==> src/rtl/c4_board_engine_if.sv <==
// Command/response bundle between the Connect-Four turn controller and the board engine.
//   master : controller side (drives col, player and the three command strobes)
//   slave  : board engine side (drives move_ok, busy, check_done, win, full and the bitmaps)
// Board bitmaps: cell (r,c) is bit r*COLS+c, row 0 at the bottom, column 0 leftmost.
interface c4_board_engine_if #(
  parameter int unsigned ROWS = 6,
  parameter int unsigned COLS = 7
);
  logic [2:0]           col;
  logic                 player;
  logic                 en_load;
  logic                 en_check;
  logic                 en_comp_board;
  logic                 move_ok;
  logic                 busy;
  logic                 check_done;
  logic                 win;
  logic                 full;
  logic [ROWS*COLS-1:0] board_p1;
  logic [ROWS*COLS-1:0] board_p2;

  modport master (
    output col, player, en_load, en_check, en_comp_board,
    input  move_ok, busy, check_done, win, full, board_p1, board_p2
  );

  modport slave (
    input  col, player, en_load, en_check, en_comp_board,
    output move_ok, busy, check_done, win, full, board_p1, board_p2
  );
endinterface

==> src/rtl/c4_board_engine.sv <==
// Connect-Four board datapath and win/full responder.
// Stores both players' occupancy bitmaps and per-column stack heights, drops pieces on
// en_load, scans the four lines through the last placed piece on en_check (one cell per
// cycle, busy high while scanning, check_done pulsed afterwards) and latches full on
// en_comp_board.
// Ports:
//   clk  : system clock, rising edge
//   rst  : asynchronous, active-high reset
//   bus  : c4_board_engine_if slave modport (commands in, status and bitmaps out)
module c4_board_engine #(
  parameter int unsigned ROWS = 6,
  parameter int unsigned COLS = 7
) (
  input logic              clk,
  input logic              rst,
  c4_board_engine_if.slave bus
);
  localparam int unsigned CELLS  = ROWS * COLS;
  localparam int unsigned IW     = $clog2(CELLS);
  localparam logic [2:0]  ROWS_H = 3'(ROWS);

  typedef enum logic [1:0] {StIdle, StScan, StDone} state_e;
  typedef enum logic [1:0] {DirH, DirV, DirD, DirA} dir_e;

  logic [CELLS-1:0] board_p1_q, board_p2_q;
  logic [2:0]       height_q [COLS];
  logic [2:0]       last_row_q, last_col_q;
  logic             last_player_q, has_last_q;
  state_e           state_q, state_d;
  dir_e             dir_q, dir_d;
  logic             sense_q, sense_d;   // 0: positive offsets, 1: negated offsets
  logic [1:0]       step_q, step_d;     // distance k = 1..3 from the last piece
  logic [2:0]       count_q, count_d;   // line length including the last piece
  logic             win_q, win_d;
  logic             full_q;

  logic [2:0]       height_sel;
  logic             col_valid, move_ok, load_fire, all_full;
  logic [IW-1:0]    load_idx, scan_idx;
  int               dr, dc, scan_r, scan_c;
  logic             in_bounds, hit;
  logic [CELLS-1:0] own_board;
  logic [2:0]       count_hit;

  // Selected column height; out-of-range columns read as invalid.
  always_comb begin
    height_sel = '0;
    col_valid  = 1'b0;
    for (int c = 0; c < int'(COLS); c++) begin
      if (bus.col == 3'(c)) begin
        height_sel = height_q[c];
        col_valid  = 1'b1;
      end
    end
  end

  assign move_ok   = col_valid && (height_sel < ROWS_H);
  assign load_fire = bus.en_load && move_ok && (state_q != StScan);
  assign load_idx  = IW'(int'(height_sel) * int'(COLS) + int'(bus.col));

  always_comb begin
    all_full = 1'b1;
    for (int c = 0; c < int'(COLS); c++) begin
      if (height_q[c] != ROWS_H) all_full = 1'b0;
    end
  end

  // Cell under examination: last piece plus step * direction, sign flipped for the
  // negative sense.
  always_comb begin
    dr = 0;
    dc = 0;
    unique case (dir_q)
      DirH: begin dr = 0; dc = 1;  end
      DirV: begin dr = 1; dc = 0;  end
      DirD: begin dr = 1; dc = 1;  end
      DirA: begin dr = 1; dc = -1; end
      default: ;
    endcase
    if (sense_q) begin
      dr = -dr;
      dc = -dc;
    end
    scan_r    = int'(last_row_q) + int'(step_q) * dr;
    scan_c    = int'(last_col_q) + int'(step_q) * dc;
    in_bounds = (scan_r >= 0) && (scan_r < int'(ROWS)) &&
                (scan_c >= 0) && (scan_c < int'(COLS));
    scan_idx  = in_bounds ? IW'(scan_r * int'(COLS) + scan_c) : '0;
    own_board = last_player_q ? board_p2_q : board_p1_q;
    hit       = in_bounds && own_board[scan_idx];
    count_hit = hit ? count_q + 3'd1 : count_q;
  end

  always_comb begin
    state_d = state_q;
    dir_d   = dir_q;
    sense_d = sense_q;
    step_d  = step_q;
    count_d = count_q;
    win_d   = win_q;
    unique case (state_q)
      StIdle: begin
        // A simultaneous load takes priority; the check is dropped.
        if (bus.en_check && !bus.en_load) begin
          if (has_last_q) begin
            state_d = StScan;
            dir_d   = DirH;
            sense_d = 1'b0;
            step_d  = 2'd1;
            count_d = 3'd1;
          end else begin
            state_d = StDone;
          end
        end
      end
      StScan: begin
        count_d = count_hit;
        if (hit && step_q != 2'd3) begin
          step_d = step_q + 2'd1;
        end else if (!sense_q) begin
          sense_d = 1'b1;
          step_d  = 2'd1;
        end else begin
          // Both senses of this direction done.
          sense_d = 1'b0;
          step_d  = 2'd1;
          if (count_hit >= 3'd4) begin
            win_d   = 1'b1;
            state_d = StDone;
          end else begin
            count_d = 3'd1;
            if (dir_q == DirA) state_d = StDone;
            else               dir_d   = dir_e'(dir_q + 2'd1);
          end
        end
      end
      StDone:  state_d = StIdle;
      default: state_d = StIdle;
    endcase
  end

  always_ff @(posedge clk or posedge rst) begin
    if (rst) begin
      board_p1_q    <= '0;
      board_p2_q    <= '0;
      for (int c = 0; c < int'(COLS); c++) height_q[c] <= '0;
      last_row_q    <= '0;
      last_col_q    <= '0;
      last_player_q <= 1'b0;
      has_last_q    <= 1'b0;
      state_q       <= StIdle;
      dir_q         <= DirH;
      sense_q       <= 1'b0;
      step_q        <= 2'd1;
      count_q       <= 3'd1;
      win_q         <= 1'b0;
      full_q        <= 1'b0;
    end else begin
      state_q <= state_d;
      dir_q   <= dir_d;
      sense_q <= sense_d;
      step_q  <= step_d;
      count_q <= count_d;
      win_q   <= win_d;
      if (bus.en_comp_board) full_q <= all_full;
      if (load_fire) begin
        if (bus.player) board_p2_q[load_idx] <= 1'b1;
        else            board_p1_q[load_idx] <= 1'b1;
        for (int c = 0; c < int'(COLS); c++) begin
          if (bus.col == 3'(c)) height_q[c] <= height_q[c] + 3'd1;
        end
        last_row_q    <= height_sel;
        last_col_q    <= bus.col;
        last_player_q <= bus.player;
        has_last_q    <= 1'b1;
      end
    end
  end

  assign bus.move_ok    = move_ok;
  assign bus.busy       = (state_q == StScan);
  assign bus.check_done = (state_q == StDone);
  assign bus.win        = win_q;
  assign bus.full       = full_q;
  assign bus.board_p1   = board_p1_q;
  assign bus.board_p2   = board_p2_q;
endmodule

==> src/flat_wrapper.sv <==
// flat-port wrapper written by rule: the top's interface ports become plain ports
module c4_board_engine_flat 
#(
  parameter int unsigned ROWS = 6,
  parameter int unsigned COLS = 7
)
  (clk, rst, bus_col, bus_player, bus_en_load, bus_en_check, bus_en_comp_board, bus_move_ok, bus_busy, bus_check_done, bus_win, bus_full, bus_board_p1, bus_board_p2);
  c4_board_engine_if #(.ROWS(ROWS), .COLS(COLS)) bus_i ();
  input logic clk;
  input logic rst;
  input wire logic [$bits(bus_i.col)-1:0] bus_col;
  input wire logic [$bits(bus_i.player)-1:0] bus_player;
  input wire logic [$bits(bus_i.en_load)-1:0] bus_en_load;
  input wire logic [$bits(bus_i.en_check)-1:0] bus_en_check;
  input wire logic [$bits(bus_i.en_comp_board)-1:0] bus_en_comp_board;
  output wire logic [$bits(bus_i.move_ok)-1:0] bus_move_ok;
  output wire logic [$bits(bus_i.busy)-1:0] bus_busy;
  output wire logic [$bits(bus_i.check_done)-1:0] bus_check_done;
  output wire logic [$bits(bus_i.win)-1:0] bus_win;
  output wire logic [$bits(bus_i.full)-1:0] bus_full;
  output wire logic [$bits(bus_i.board_p1)-1:0] bus_board_p1;
  output wire logic [$bits(bus_i.board_p2)-1:0] bus_board_p2;
  assign bus_i.col = bus_col;
  assign bus_i.player = bus_player;
  assign bus_i.en_load = bus_en_load;
  assign bus_i.en_check = bus_en_check;
  assign bus_i.en_comp_board = bus_en_comp_board;
  assign bus_move_ok = bus_i.move_ok;
  assign bus_busy = bus_i.busy;
  assign bus_check_done = bus_i.check_done;
  assign bus_win = bus_i.win;
  assign bus_full = bus_i.full;
  assign bus_board_p1 = bus_i.board_p1;
  assign bus_board_p2 = bus_i.board_p2;
  c4_board_engine #(.ROWS(ROWS), .COLS(COLS)) u_core (.clk(clk), .rst(rst), .bus(bus_i));
endmodule
==> config.mk <==
export PLATFORM = asap7
export DESIGN_NAME = c4_board_engine_flat
export DESIGN_NICKNAME = d
export VERILOG_FILES = /design/src/rtl/c4_board_engine_if.sv /design/src/rtl/c4_board_engine.sv /design/src/flat_wrapper.sv
export SDC_FILE = /design/constraint.sdc
export NUM_CORES = 1
export LEC_CHECK = 0
export BUFFER_PORTS_ARGS = -buffer_cell BUFx4_ASAP7_75t_R
export CELL_PAD_IN_SITES_DETAIL_PLACEMENT = 1
export CELL_PAD_IN_SITES_GLOBAL_PLACEMENT = 2
export CORE_ASPECT_RATIO = 0.8
export CORE_MARGIN = 1.5
export CORE_UTILIZATION = 43
export CORNER = TC
export DETAILED_ROUTE_END_ITERATION = 6
export GPL_TIMING_DRIVEN = 0
export PLACE_DENSITY_LB_ADDON = 0.15
export SLEW_MARGIN = 20
export SYNTH_ARGS = -nofsm -noshare
export SYNTH_HDL_FRONTEND = slang
export SYNTH_SLANG_ARGS = --single-unit
==> constraint.sdc <==
# times in ps, capacitances in fF
create_clock -name clk -period 1920 [get_ports clk]
set_input_delay 96 -clock clk [delete_from_list [all_inputs] [get_ports clk]]
set_output_delay 96 -clock clk [all_outputs]
set_load 1 [all_outputs]
After elaboration in Yosys (flattened, before gate mapping)
Index checks and enable logic that the tools add are counted.
- register bits: 125
- output and inout port bits: 89
- input port bits: 9
- mux-type cells: 61
- $lt $le $gt $ge: 9
- bitwise operators: 4
- $add $sub $neg: 16
- equality and inequality tests: 27
- multipliers: 4
- reduce and logical (&&, ||, !) cells: 31
- operator list (kind ; number):
    32-bit one-hot mux with 3 select lines ; 1
    42-bit OR ; 2
    4-bit by 32-bit adder with 32-bit output ; 2
    32-bit by 1-bit >= comparator with 1-bit output (second input constant) ; 2
    32-bit by 4-bit < comparator with 1-bit output (second input constant) ; 2
    3-bit by 32-bit multiplier with 32-bit output ; 2
    32-bit two-way mux ; 2
    32-bit negator ; 2
    32-bit one-hot mux with 2 select lines ; 1
    42-bit two-way mux ; 1
    3-bit two-way mux ; 13
    32-bit by 4-bit multiplier with 6-bit output (second input constant) ; 1
    2-bit two-way mux ; 15
    3-bit by 1-bit adder with 3-bit output (second input constant) ; 8
    3-bit inequality test (second input constant) ; 7
    1-bit two-way mux ; 20
    2-bit AND reduction ; 9
    6-bit by 7-bit < comparator with 1-bit output (second input constant) ; 2
    2-bit one-hot mux with 2 select lines ; 3
    4-bit AND reduction ; 3
    1-bit logical AND ; 10
    3-bit equality test (second input constant) ; 3
    2-bit by 1-bit inequality test with 1-bit output (second input constant) ; 4
    2-bit inequality test (second input constant) ; 4
    26 further kinds ; 33

Longest topological paths before layout
Gate-level depths: netlist of run 1.
- depth after elaboration: 21
- depth in mapped cells: 27

Least setup slack after synthesis of run 1
No wires, ideal clock.
- path type: register to register
- start: register u_core.sense_q
- end: register u_core.state_q[1]
- library setup time: 19.9 ps
- required time: 1900.1 ps
- clock period less this slack: 844.0 ps
- data arrival time: 824.2 ps
- setup slack: 1076.0 ps
- path buffers: 3
- stages on the path, launching flop included: 28
- path through: DFFASRHQNx1 BUFx4f OR3x1 AND3x1 BUFx6f FAx1 OR3x1 OA21x2 XNOR2x2 XNOR2x2 XNOR2x2 FAx1 INVx1 FAx1 INVx1 FAx1 XNOR2x2 XNOR2x2 XNOR2x2 NAND2x1 OA31x2 OA31x2 OA211x2 BUFx6f AND2x4 XNOR2x1 OA211x2 OA211x2
- cells in the longest elaborated chain, start to end: 17
- RTL lines (item ; line ; RTL):
    start, declared ; c4_board_engine.sv:31 ; logic sense_q, sense_d;
    start signal, assigned ; c4_board_engine.sv:161 ; sense_q <= sense_d;
    branches (longest 17 deep; another with 3-bit by 32-bit multiplier with 32-bit output) ; -- ;
    end signal, assigned ; c4_board_engine.sv:151 ; state_q <= StIdle;
    end signal, assigned ; c4_board_engine.sv:159 ; state_q <= state_d;
    end, declared ; c4_board_engine.sv:29 ; state_e state_q, state_d;
Several ways; the timed one is not identified. The select of a mux whose other input is x is not followed.
A chain may end at the register's enable or synchronous reset.

Worst setup path in the final report of run 1
- start: register u_core.step_q[0]
- end: register u_core.state_q[1]
- cells in the longest elaborated chain, start to end: 16
- RTL lines (item ; line ; RTL):
    start, declared ; c4_board_engine.sv:32 ; logic [1:0] step_q, step_d;
    start signal, assigned ; c4_board_engine.sv:162 ; step_q <= step_d;
    branches (longest 16 deep; another with 3-bit by 32-bit multiplier with 32-bit output) ; -- ;
Several ways; the timed one is not identified. The select of a mux whose other input is x is not followed.

==> flow_summary.json, run 1 <==
{
  "place_congestion": 0.585,
  "die-area_sq_um": 375,
  "synth_xor_area_share_pct": 6.61,
  "nNetsFinal": 1092,
  "slew_violations": 0,
  "critPathLaunch": "u_core.step_q[0]",
  "synthSimpleGateAreaFrac_pct": 16.9,
  "stdcell_area_sq_um": 140,
  "synth_compound_area_share_pct": 24.7,
  "r2r_start": "u_core.step_q[0]",
  "drt_iter0_markers": 206,
  "ys_seq_elements": 125,
  "cts_root_buf": "BUFx4",
  "rsz0062_at_grt": "false",
  "wl_m4_microns": 234,
  "synthArstFlopShare_pct": 100,
  "core_area_sq_um": 261,
  "status": "complete, no violations",
  "path_class": "reg -> reg",
  "clkTransAtPathRegs_ps": 18,
  "drt-m2-wl_mm": 1.29,
  "worstPathMaxFanout": 10,
  "syn_area_per_cell_sq_um": 0.138,
  "routedWlPerCell_microns": 2.42,
  "cp.arrival_ps": 985,
  "drc": 0,
  "synth.distinct_cells": 50,
  "grt_max_degree": 45,
  "r2r_cells": 23,
  "firstDrtPassIters": 4,
  "min_from": "bus_en_comp_board",
  "layout_common_cells": "INVx1 (144), DFFASRHQNx1 (125), TIEHIx1 (125)",
  "syn_to_final_growth_pct": 21.7,
  "place_area_sq_um": 134,
  "dr_wl_m3_mm": 1.32,
  "grt_usage_pct": 9.45,
  "worstPathRequired_ps": 1997,
  "overflow": 0,
  "htree_levels": 4,
  "final_util_pct": 53.5,
  "viasPerCell": 7.22,
  "row_count": 53,
  "clock-sinks": 125,
  "postRouteAntennaNets": 0,
  "postCtsSetupBuffers": 0,
  "synth_comb_area_leader": "compound AO/OA/AOI/OAI gates",
  "clk_latency_ps": 85,
  "ys_seq_area_share_pct": 41.2,
  "grt_pass1_wl_mm": 4.40,
  "hold_path_depth": 2,
  "fmax_mhz": 1100,
  "tns_ps": 0,
  "min_period_ps": 908,
  "dieWidth_microns": 21.3,
  "finalClockSkew_ps": 6.06,
  "cts_buffer_depth": 2,
  "ctsHoldBuffers": 0,
  "wl_mm": 2.89,
  "grt_pass1_vias": 7756,
  "tightest_slew_ps": 166,
  "final_common_cell": "INVx1",
  "portBuffers": 96,
  "min_path_type": "in -> reg",
  "drive_above_1_share_pct": 32.2,
  "synthAdderAreaFrac_pct": 1.65,
  "cap_viol_max_count": 0,
  "initial_core_util_pct": 44.0,
  "endpoint_kind": "flip-flop",
  "cts_resized": 0,
  "fin_crit_sh_pct": 47.3,
  "cts_buffers": 17,
  "synthFlopType": "DFFASRHQNx1",
  "hold_ws_ps": 25.4,
  "yosysWarnings": 1,
  "die_height_microns": 17.6,
  "pin_count": 98,
  "critPathLaunchType": "flip-flop",
  "dp_hpwl_mm": 2.20,
  "num_antenna_cells": 0,
  "regArea_sq_um": 47.4,
  "vias": 8624,
  "setup-violations-final": 0,
  "syn_area_sq_um": 115,
  "slew_headroom_pct": 48.1,
  "fill_cells": 1831,
  "cts_tree": "built",
  "hold_viol": 0,
  "netlist_instances": 833,
  "multiInputGateArea_sq_um": 57.3
}
worst paths after layout:
path | endpoint | slack (ps)
setup / recovery | u_core.state_q[1] | 1012
hold / removal | u_core.bus.full | 25
setup reg to reg | u_core.state_q[1] | 1012
hold reg to reg | u_core.bus.board_p1[13] | 55
max in group asynchronous | u_core.bus.board_p1[8] | 1762
min in group asynchronous | u_core.bus.board_p2[7] | 31
layout make-up:
class                           instances  share of cell area [%]
Multi-Input combinational cell        517                    41.0
Sequential cell                       125                    33.9
Timing Repair Buffer                   99                    7.78
Inverter                              147                    4.67
Tie cell                              125                    3.91
Clock buffer                           19                    2.68
Buffer                                 43                    2.66
Tap cell                              106                    2.21
Clock inverter                         13                    1.23
metrics by stage:
stage / cells / worst slack, ps
2_1_floorplan: 957 / 1076
3_3_place_gp: 1159 / 1028
3_5_place_dp: 1162 / 1021
4_1_cts: 1194 / 1016
5_1_grt: 1194 / 986
6_report: 1194 / 1012
kinds of logic after synthesis:
logic type	after synthesis
AND/OR/NAND/NOR	212
other	1
XOR/XNOR	47
adder cells (fa/ha/maj)	10
AO/OA/AOI/OAI	248
buffers and inverters	190
flip-flops	125
state kept, by name (all words and copies together), names as in the netlist, 2 cells and up:
name	flops
u_core.last_col_q	3
u_core.height_q	21
u_core.last_row_q	3
u_core.count_q	3
u_core.bus.board_p1	42
u_core.step_q	2
u_core.bus.board_p2	42
u_core.dir_q	2
u_core.state_q	2
cell usage after synthesis (all sizes together), types with 12 or more instances:
master	instances	area (sq um)
AND2	34	3.03
AND3	12	1.05
AO21	58	5.09
BUF	43	3.72
DFFASRHQN	125	47.4
INV	147	6.49
NAND2	63	5.57
NOR2	21	1.84
OA21	29	2.96
OA211	30	3.50
OAI21	98	11.4
OR2	17	1.49
OR3	38	3.32
XNOR2	35	5.66
XOR2	12	1.94
critical path, cell delays in order, from the launching register on:
cell,delay [ps]
DFFASRHQNx1,64
BUFx6f,29
NAND2x2,19
OA21x2,27
AND4x2,48
OR3x1,25
FAx1,90
INVx1,34
XNOR2x2,42
XNOR2x2,31
FAx1,56
BUFx2,45
AO21x1,29
OR5x1,48
AO21x1,23
OA211x2,35
OA31x2,24
OA31x2,26
OA211x2,35
BUFx6f,23
AND2x4,22
XNOR2x1,33
OA211x2,44
OA211x2,38
per-layer routing:
| metal | GRT usage (%) | part of all wire [%] |
|---|---|---|
| M2 | 24.3 | 45 |
| M3 | 17.8 | 46 |
| M5 | 1.69 | 1.8 |
| M4 | 2.40 | 8.1 |
| M6 | 0 | 0 |
| M7 | 0 | 0 |
Power of run 1 is not shown: default switching activity piles up to over one toggle a cycle in this logic, so the estimate is an artifact.
==> run 2, diff against run 1 <==
Settings changed: CORE_UTILIZATION 43 to 36.
Clock period 1920 ps to 749 ps, I/O delays scaled along.
==> flow_summary.json, run 2 (synthesis results as in run 1) <==
{
  "finalNonFillerCells": 1232,
  "viasPerCell": 7.01,
  "tightest_slew_ps": 175,
  "worstPathMaxFanout": 5,
  "rsz0062_at_grt": "true",
  "fin_ws_ps": -85.4,
  "cap_viol_max_count": 0,
  "r2r_start": "u_core.step_q[0]",
  "path_class": "reg -> reg",
  "pin_count": 98,
  "r2r_cells": 27,
  "hold_path_depth": 4,
  "wl_m4_microns": 190,
  "dieWidth_microns": 23.0,
  "cts_buffers": 17,
  "row_count": 58,
  "min_period_ps": 834,
  "grt_pass1_vias": 7747,
  "regToRegEndpoint": "u_core.state_q[1]",
  "clock-sinks": 125,
  "clk_latency_ps": 87,
  "grt_usage_pct": 8.29,
  "setup-violations-final": 11,
  "portBuffers": 96,
  "endpoint_kind": "flip-flop",
  "clkTransAtPathRegs_ps": 15,
  "min_from": "bus_player",
  "vias": 8639,
  "regArea_sq_um": 47.4,
  "dp_cells": 1172,
  "die-area_sq_um": 436,
  "die_height_microns": 19.0,
  "status": "complete, but fails checks",
  "wl_mm": 3.01,
  "cts_buffer_depth": 2,
  "nNetsFinal": 1120,
  "final_common_cell": "INVx1",
  "grt_pass1_wl_mm": 4.51,
  "routedWlPerCell_microns": 2.44,
  "grt_max_degree": 46,
  "drc": 0,
  "cts_tree": "built",
  "fmax_mhz": 1200,
  "drt-m2-wl_mm": 1.39,
  "initial_core_util_pct": 36.8,
  "multiInputGateArea_sq_um": 57.3,
  "worstPathRequired_ps": 815,
  "dp_hpwl_mm": 2.27,
  "dr_wl_m3_mm": 1.36,
  "fill_cells": 2072,
  "place_congestion": 0.567,
  "fin_crit_sh_pct": 111,
  "finalClockSkew_ps": 6.68,
  "core_area_sq_um": 312,
  "htree_levels": 4,
  "cp.arrival_ps": 900,
  "min_path_type": "in -> reg",
  "num_antenna_cells": 0,
  "slew_violations": 0,
  "cts_root_buf": "BUFx4",
  "overflow": 0,
  "rrSetupSlack_ps": -85,
  "postRouteAntennaNets": 0,
  "syn_to_final_growth_pct": 23.9,
  "drt_iter0_markers": 162,
  "min_to": "u_core.bus.board_p1[40]",
  "slew_headroom_pct": 45.4,
  "layout_common_cells": "INVx1 (143), DFFASRHQNx1 (125), TIEHIx1 (125)",
  "violations": "negative setup slack",
  "firstDrtPassIters": 4,
  "drive_above_1_share_pct": 34.1,
  "hold_viol": 0,
  "critPathLaunchType": "flip-flop"
}
## run 2: metal layers
metal	part of all wire (%)	GRT usage (%)
M3	45	15.2
M5	2.0	1.77
M4	6.3	2.30
M6	0	0
M2	46	21.5
M7	0	0
## run 2: worst max-delay path by stage
stage                           startpoint                 to  slack [ps]  cells past startpoint
after detailed placement   u_core.dir_q[0]  u_core.state_q[1]        -150                     23
final                     u_core.step_q[0]  u_core.state_q[1]         -85                     27
after CTS                   u_core.sense_q  u_core.state_q[1]        -100                     26
after global routing        u_core.sense_q  u_core.state_q[1]        -110                     26
after floorplan             u_core.sense_q  u_core.state_q[1]         -93                     27
after global placement     u_core.dir_q[0]  u_core.state_q[1]        -150                     23
## run 2: cell type report
type / count / area share (%)
Multi-Input combinational cell: 517 / 40.2
Sequential cell: 125 / 33.3
Timing Repair Buffer: 128 / 9.47
Inverter: 147 / 4.60
Tie cell: 125 / 3.84
Clock buffer: 25 / 3.22
Buffer: 42 / 2.58
Tap cell: 116 / 2.38
Clock inverter: 7 / 0.420
## run 2: per-stage QoR
step | util [%] | setup TNS [ps] | setup slack [ps] | hold slack (ps) | cell area (sq um)
global route | 45.6 | -977 | -110 | 8.96 | 142
global placement | 42.8 | -1263 | -150 | 55.1 | 134
floorplan | - | -650 | -92.5 | 33.8 | 120
finish | 45.6 | -728 | -85.4 | 13.4 | 142
CTS | 45.5 | -850 | -99.7 | 10.3 | 142
detailed placement | 43.2 | -1277 | -150 | 54.8 | 135
## run 2: worst max-delay path, stage by stage, from the launching register on
cell and delay, ps:
DFFASRHQNx1 64, BUFx6f 27, BUFx6f 18, OAI21x1 14, AND3x1 29, BUFx6f 20, FAx1 24, OR3x1 38
OA21x2 22, XNOR2x2 30, XNOR2x2 34, XNOR2x2 31, FAx1 39, INVx1 20, FAx1 24, INVx1 17
FAx1 26, XNOR2x2 42, XNOR2x2 31, XNOR2x2 41, NAND2x1 14, OA31x2 29, OA31x2 27, OA211x2 32
AND2x4 22, XNOR2x1 28, OA211x2 37, OA211x2 28
## run 2: repair_timing
item                                    CTS  global route
hold buffers                              7             0
endpoints found under the hold margin    52             0
pin swaps                                16            16
endpoints found under the setup margin   11            11
setup buffers                            18             4
gates resized for setup                   4             3
cloned                                    0             0
Power of run 2 is left out for the same reason.
==> run 3, diff against run 2 <==
Settings changed: CELL_PAD_IN_SITES_DETAIL_PLACEMENT 1 to 0.
==> flow_summary.json, run 3 (synthesis results as in run 1) <==
{
  "status": "complete, but fails checks",
  "violations": "negative setup slack",
  "die-area_sq_um": 436,
  "pin_count": 98,
  "cts_buffer_depth": 2,
  "postRouteAntennaNets": 0,
  "slowest_delay_ps": 64,
  "fmax_mhz": 1200,
  "r2r_start": "u_core.sense_q",
  "critPathLaunchType": "flip-flop",
  "cts_tree": "built",
  "grt_pass1_wl_mm": 4.44,
  "dieWidth_microns": 23.0,
  "hold_viol": 0,
  "row_count": 58,
  "num_antenna_cells": 0,
  "initial_core_util_pct": 36.8,
  "worstPathRequired_ps": 826,
  "overflow": 0,
  "critPathLaunch": "u_core.sense_q",
  "cp-endpoint": "u_core.state_q[1]",
  "regToRegEndpoint": "u_core.state_q[1]",
  "routedWlPerCell_microns": 2.38,
  "path_class": "reg -> reg",
  "slew_violations": 0,
  "grt_usage_pct": 8.15,
  "viasPerCell": 7.01,
  "place_area_sq_um": 135,
  "cts_root_buf": "BUFx4",
  "cpMostUsedCell": "OA211x2",
  "critical-path-slowest-cell": "DFFASRHQNx1",
  "tightest_slew_ps": 163,
  "vias": 8709,
  "core_area_sq_um": 312,
  "tns_ps": -773,
  "drt_iter0_markers": 175,
  "fin_ws_ps": -87.5,
  "cp.arrival_ps": 914,
  "nNetsFinal": 1131,
  "slew_headroom_pct": 49.1,
  "fill_cells": 1760,
  "min_path_type": "in -> reg",
  "cap_viol_max_count": 0,
  "min_period_ps": 837,
  "grt_pass1_vias": 7638,
  "final_common_cell": "INVx1",
  "cts_buffers": 17,
  "clkTransAtPathRegs_ps": 17,
  "syn_to_final_growth_pct": 25.0,
  "rsz0062_at_grt": "true",
  "layout_common_cells": "INVx1 (142), DFFASRHQNx1 (125), TIEHIx1 (125)",
  "grt_max_degree": 46,
  "clk_latency_ps": 86,
  "cp_cell_sequence": "BUFx3 -> XNOR2x2 -> OR2x2 -> AND4x2 -> OR3x1 -> FAx1 -> BUFx3 -> INVx2 -> XNOR2x2 -> XNOR2x2 -> FAx1 -> BUFx3 -> INVx2 -> OR5x1 -> BUFx6f -> OA211x2 -> OA211x2 -> OA31x2 -> OA31x2 -> OA211x2 -> AND2x4 -> XNOR2x1 -> OA211x2 -> OA211x2",
  "setup-violations-final": 11,
  "dp_hpwl_mm": 2.23,
  "place_congestion": 0.567,
  "htree_levels": 4,
  "rrSetupSlack_ps": -88,
  "drive_above_1_share_pct": 35.0,
  "fin_crit_sh_pct": 112,
  "endpoint_kind": "flip-flop",
  "drc": 0,
  "r2r_cells": 24,
  "stdcell_area_sq_um": 144,
  "portBuffers": 96,
  "die_height_microns": 19.0,
  "finalClockSkew_ps": 6.72,
  "clock-sinks": 125,
  "worstPathMaxFanout": 5,
  "firstDrtPassIters": 4,
  "wl_mm": 2.96
}
run 3: stage by stage:
stage / setup slack (ps) / hold WS, ps / instances / util (%)
2_1_floorplan: -92.5 / 33.8 / 957 / -
3_3_place_gp: -150 / 55.1 / 1169 / 42.8
3_5_place_dp: -149 / 54.8 / 1172 / 43.2
4_1_cts: -99.4 / 11.1 / 1236 / 45.8
5_1_grt: -117 / 10.3 / 1243 / 46.0
6_report: -87.5 / 12.9 / 1243 / 46.0
run 3: timing repair:
action,CTS,global route
hold endpoints to repair,45,0
pin swaps,25,15
setup endpoints to repair,11,11
cloned,1,0
resized for setup,13,1
hold buffers,7,0
setup buffers,25,7
run 3: area by class of cell:
class | count | area, sq um | area share [%]
Multi-Input combinational cell | 517 | 57.3 | 39.9
Sequential cell | 125 | 47.4 | 33.0
Timing Repair Buffer | 139 | 14.7 | 10.2
Inverter | 147 | 6.56 | 4.57
Tie cell | 125 | 5.47 | 3.81
Clock buffer | 22 | 4.23 | 2.94
Buffer | 42 | 3.67 | 2.56
Tap cell | 116 | 3.38 | 2.35
Clock inverter | 10 | 0.948 | 0.660
run 3: worst min path at each step:
stage	depth (start not counted)	slack, ps	startpoint	end
2_1_floorplan	1	34	bus_en_comp_board	u_core.bus.full
3_3_place_gp	1	55	u_core.bus.board_p1[37]	u_core.bus.board_p1[37]
3_5_place_dp	2	55	rst	u_core.bus.board_p2[7]
4_1_cts	5	11	bus_en_comp_board	u_core.bus.full
5_1_grt	5	10	bus_en_comp_board	u_core.bus.full
6_report	4	13	bus_player	u_core.bus.board_p1[40]
run 3: critical path, delay by kind of cell (launching register included):
family,cells,cell delay [ps]
compound gates,7,236
xor+xnor,4,134
fa+ha+maj,2,106
buf+inv,6,123
flops,1,64
simple gates,5,160
run 3: per-layer routing:
| metal | routed length, microns | track usage [%] | part of all wire (%) | vias to the layer above |
|---|---|---|---|---|
| M4 | 198 | 2.00 | 6.7 | 86 |
| M3 | 1330 | 14.7 | 45 | 442 |
| M6 | 1 | 0 | 0.034 | 0 |
| M5 | 61 | 1.65 | 2.1 | 4 |
| M1 | - | - | - | 3173 |
| M2 | 1370 | 21.7 | 46 | 5004 |
| M7 | 0 | 0 | 0 | - |
Power of run 3 is left out for the same reason.
